### config.mk
export PLATFORM = ihp-sg13g2
export DESIGN_NAME = clkrst_gen
export DESIGN_NICKNAME = d
export VERILOG_FILES = /design/src/rtl/clkrst_gen.sv
export SDC_FILE = /design/constraint.sdc
export NUM_CORES = 1
export LEC_CHECK = 0
export ABC_AREA = 1
export BUFFER_PORTS_ARGS = -buffer_cell sg13g2_buf_4
export CORE_ASPECT_RATIO = 0.75
export CORE_MARGIN = 22
export CORE_UTILIZATION = 32
export CTS_CLUSTER_DIAMETER = 100
export DETAILED_ROUTE_END_ITERATION = 8
export PLACE_DENSITY = 0.47
export SLEW_MARGIN = 20
export SYNTH_ARGS = -nofsm -noshare
export SYNTH_HDL_FRONTEND = slang
export SYNTH_SLANG_ARGS = --single-unit
### constraint.sdc
create_clock -name CLK -period 1.69 [get_ports CLK]
set_input_delay 0.338 -clock CLK [delete_from_list [all_inputs] [get_ports CLK]]
set_output_delay 0.338 -clock CLK [all_outputs]
set_load 0.01 [all_outputs]
### src/rtl/clkrst_gen.sv
// clkrst_gen: divides the board oscillator, debounces the reset button and
// stretches the system reset so it releases on a divided-clock rising edge.
module clkrst_gen #(
  parameter int DIVIDE          = 4,
  parameter int DEBOUNCE_CYCLES = 120000,
  parameter int RESET_HOLD      = 16
) (
  input  logic CLK,
  input  logic power_on_reset,
  input  logic btn_n,
  output logic clk,
  output logic clk_en,
  output logic btn_pressed,
  output logic sys_reset
);

  localparam int CNT_W  = $clog2(DIVIDE);
  localparam int DB_W   = (DEBOUNCE_CYCLES > 1) ? $clog2(DEBOUNCE_CYCLES) : 1;
  localparam int HOLD_W = $clog2(RESET_HOLD + 1);

  localparam logic [CNT_W-1:0]  CNT_LAST = CNT_W'(DIVIDE - 1);
  localparam logic [CNT_W-1:0]  CNT_HALF = CNT_W'(DIVIDE / 2);
  localparam logic [DB_W-1:0]   DB_LAST  = DB_W'(DEBOUNCE_CYCLES - 1);
  localparam logic [HOLD_W-1:0] HOLD_MAX = HOLD_W'(RESET_HOLD);

  logic [CNT_W-1:0]  r_cnt;
  logic [CNT_W-1:0]  w_cntNext;
  logic              r_clk;
  logic              r_clkEn;
  logic              r_sync1;
  logic              r_sync2;
  logic              w_rawPressed;
  logic              r_btnPressed;
  logic              w_btnPressedNext;
  logic [DB_W-1:0]   r_dbCnt;
  logic [DB_W-1:0]   w_dbCntNext;
  logic [HOLD_W-1:0] r_hold;
  logic [HOLD_W-1:0] w_holdNext;
  logic              r_sysReset;

  // Outputs come from the next count so clk/clk_en are clean registered edges.
  always_comb begin
    w_cntNext = r_cnt + 1'b1;
    if (r_cnt == CNT_LAST) begin
      w_cntNext = '0;
    end
  end

  always_ff @(posedge CLK or posedge power_on_reset) begin
    if (power_on_reset) begin
      r_cnt   <= CNT_LAST;
      r_clk   <= 1'b0;
      r_clkEn <= 1'b0;
    end else begin
      r_cnt   <= w_cntNext;
      r_clk   <= (w_cntNext < CNT_HALF);
      r_clkEn <= (w_cntNext == CNT_LAST);
    end
  end

  always_ff @(posedge CLK or posedge power_on_reset) begin
    if (power_on_reset) begin
      r_sync1 <= 1'b1;
      r_sync2 <= 1'b1;
    end else begin
      r_sync1 <= btn_n;
      r_sync2 <= r_sync1;
    end
  end

  assign w_rawPressed = ~r_sync2;

  // Any sample agreeing with the accepted level restarts the stability run.
  always_comb begin
    w_btnPressedNext = r_btnPressed;
    w_dbCntNext      = '0;
    if (w_rawPressed != r_btnPressed) begin
      if (r_dbCnt == DB_LAST) begin
        w_btnPressedNext = ~r_btnPressed;
      end else begin
        w_dbCntNext = r_dbCnt + 1'b1;
      end
    end
  end

  // A press reloads the hold even when it coincides with a clk_en pulse.
  always_comb begin
    w_holdNext = r_hold;
    if (w_btnPressedNext) begin
      w_holdNext = HOLD_MAX;
    end else if (r_clkEn && (r_hold != '0)) begin
      w_holdNext = r_hold - 1'b1;
    end
  end

  always_ff @(posedge CLK or posedge power_on_reset) begin
    if (power_on_reset) begin
      r_btnPressed <= 1'b0;
      r_dbCnt      <= '0;
      r_hold       <= HOLD_MAX;
      r_sysReset   <= 1'b1;
    end else begin
      r_btnPressed <= w_btnPressedNext;
      r_dbCnt      <= w_dbCntNext;
      r_hold       <= w_holdNext;
      r_sysReset   <= w_btnPressedNext | (w_holdNext != '0);
    end
  end

  assign clk         = r_clk;
  assign clk_en      = r_clkEn;
  assign btn_pressed = r_btnPressed;
  assign sys_reset   = r_sysReset;

endmodule

==> metrics.txt <==
run status=finished clean; leading cell types by count after synthesis=sg13g2_dfrbpq_1, sg13g2_nor2_1, sg13g2_inv_1, sg13g2_nor3_1, sg13g2_nand2_1; Critical R2R Launch=r_dbCnt[2]; Worst Setup Slack, final=between 0.15 and 0.2 ns; antenna-violating nets left=0; netlist area before placement=about 2300 sq um; number of synthesis warnings=1; initial detailed-routing violation count=62; DRC viols=0; maximum fanout encountered on the critical timing path=5; skew final=between 0.005 and 0.006 ns; sum of routed wire length over all layers=3260 microns; average detailed-routed wire length per instance=20.7 microns; diode insertion count for antenna repair=0; hold-critical path endpoint=r_sync2; DR pass1 iterations=4; die boundary width=between 100 and 150 microns; max-slew headroom at the worst pin=between 90% and 100%; number of nets in the synthesized netlist=between 100 and 150; CTS Buf Count=9; antenna violations before repair=0; total die area=approximately 17000 sq um; overall routing resource usage=2.99%; sinks on the clock net=30; mean instance size in the synthesized netlist=roughly 17 sq um; count of cell types in the netlist=21; Layout Nets=160; post-layout util=between 30% and 40%; top cell type's share of synthesized area=63.1%; number of register bits inferred by synthesis=30; Min Clock Period, post-route=around 1.5 ns; beginning of the worst hold path=r_sync1; Achievable Freq=roughly 660 MHz; vias in the first global route=approximately 900; site row count=19; Worst Max-Slew Pin Slew=~0.22 ns; TritonCTS clock tree=done; leading cell types by total area after synthesis=sg13g2_dfrbpq_1, sg13g2_nor2_1, sg13g2_inv_1; pins over their fanout limit=0; master cell of the clock root buffer=sg13g2_buf_4; Setup crit start kind=register; final slew viol count=0; Data required, critical path=around 1.8 ns; DR vias=between 800 and 900; tap cell count=0; clock slew seen by the registers of the worst setup and hold paths=about 0.04 ns; final-layout setup total negative slack=0 ns; worst-case clock buffer depth=2; Skew-Pair Late Insertion Delay=0.21 ns; library cell with the largest summed area after synthesis=sg13g2_dfrbpq_1; number of buffers added on ports=6; fraction of layout instances using a drive strength above 1=between 10% and 20%; r2r setup slk=0.17 ns; worst min path class=reg -> reg; reported max-cap violation count=0; Die Y=roughly 120 microns; number of endpoints failing setup at the final stage=0; number of top-level design ports=7; setup slack after placement=between 0.15 and 0.2 ns; RSZ-0062 raised after global routing=no; Starting Density=32.9%; leak pwr=about 290 nW; Setup crit end kind=register; peak supply drop=approximately 3.7 mV; Syn-to-layout area delta=12.0%; sequential fraction of the synthesis area=63.1%; largest net degree at the start of global routing=9; global-route wire length before repair=between 5000 and 6000 microns; top-count cell post-synth=sg13g2_dfrbpq_1; total congestion overflow=0; R2R depth=10; final estimated routing congestion in global placement=between 0.4 and 0.5; final-report hold violation count=0; post-synthesis cell count=134; via density per instance=5.68; number of H-tree levels=3; commonest register cell after synthesis=sg13g2_dfrbpq_1; terminus of the critical flop-to-flop path=r_dbCnt[15]; detailed placer's ending HPWL=about 2400 microns; placeable core region=7070 sq um; Hold Path Cell Cnt=0; final clock period utilization by the worst path=between 90% and 100%; worst setup path class=reg -> reg; power per cell area=just over 500 nW/um^2; worst path arrival time=1.62 ns
-- where the power goes --
part | switching [mW] | internal [mW]
clock network | 0.168 | 0.198
registers | 0.00328 | 0.948
logic | 0.0166 | 0.00769
total | 0.188 | 1.15
-- cells in the final DEF, fill, tap and decap left out, drive strengths merged --
cell type and count:
dfrbpq 30, inv 28, nor2 28, buf 22, nor3 18, nand2 11, a21oi 5, nand4 2
xor2 2, nor4 2, nand3 2, o21ai 2, xnor2 1, and2 1, mux2 1, a22oi 1
and4 1
-- state kept, by name, summed over array words and instances (netlist names) --
register	count
r_dbCnt	17
r_hold	5
r_cnt	2
btn_pressed	1
clk	1
clk_en	1
r_sync1	1
r_sync2	1
sys_reset	1
-- final cells by class --
class	instances	area, sq um
fill	463	4460
sequential	30	1470
multi-input combinational	77	697
inverter	26	154
timing repair buffer	13	145
clock buffer	9	131
clock inverter	2	10.9
-- through the flow --
| stage | area (sq um) | std cells | hold slack (ns) | power [mW] |
|---|---|---|---|---|
| 2_1_floorplan | 2330 | 134 | 0.184 | 0.976 |
| 3_3_place_gp | 2450 | 145 | 0.186 | 0.986 |
| 3_5_place_dp | 2450 | 145 | 0.186 | 0.987 |
| 4_1_cts | 2590 | 156 | 0.191 | 1.36 |
| 5_1_grt | 2610 | 157 | 0.197 | 1.39 |
| 6_report | 2610 | 157 | 0.192 | 1.34 |
-- critical path, stage by stage (launching register included) --
cell	delay [ns]
sg13g2_dfrbpq_1	0.24
sg13g2_inv_8	0.04
sg13g2_nor3_2	0.14
sg13g2_nand4_1	0.20
sg13g2_nor3_2	0.18
sg13g2_nand4_1	0.15
sg13g2_buf_4	0.11
sg13g2_nor3_2	0.13
sg13g2_and2_1	0.14
sg13g2_nor2_1	0.04
sg13g2_nor2_2	0.04
-- cells by family after synthesis --
family	share of synthesized area [%]
xor+xnor	1.87
compound gates	3.19
buf+inv	6.94
flops	63.1
simple gates	24.1
mux	0.779
-- repair_timing --
action	CTS	global route
hold buffers	0	0
setup buffers	0	1
endpoints found under the setup margin	0	3
gates resized for setup	0	0
-- worst max path at each step --
stage	to	slack, ns	depth (start not counted)	from
3_5_place_dp	r_dbCnt[15]	0.16	9	r_dbCnt[2]
4_1_cts	r_dbCnt[15]	0.10	9	r_dbCnt[2]
3_3_place_gp	r_dbCnt[15]	0.22	9	r_dbCnt[2]
2_1_floorplan	r_dbCnt[15]	0.35	9	r_dbCnt[2]
5_1_grt	r_dbCnt[15]	0.002	10	r_dbCnt[2]
6_report	r_dbCnt[15]	0.17	10	r_dbCnt[2]
-- metal layers --
metal | track usage [%] | part of all wire (%) | routed length [microns] | vias to the layer above
Metal5 | 0 | 0 | 0 | -
Metal3 | 5.65 | 50 | 1620 | 10
Metal4 | 0 | 2.1 | 68 | 0
Metal2 | 6.38 | 48 | 1560 | 386
Metal1 | - | - | - | 495
(Power assumes the default switching activity.)
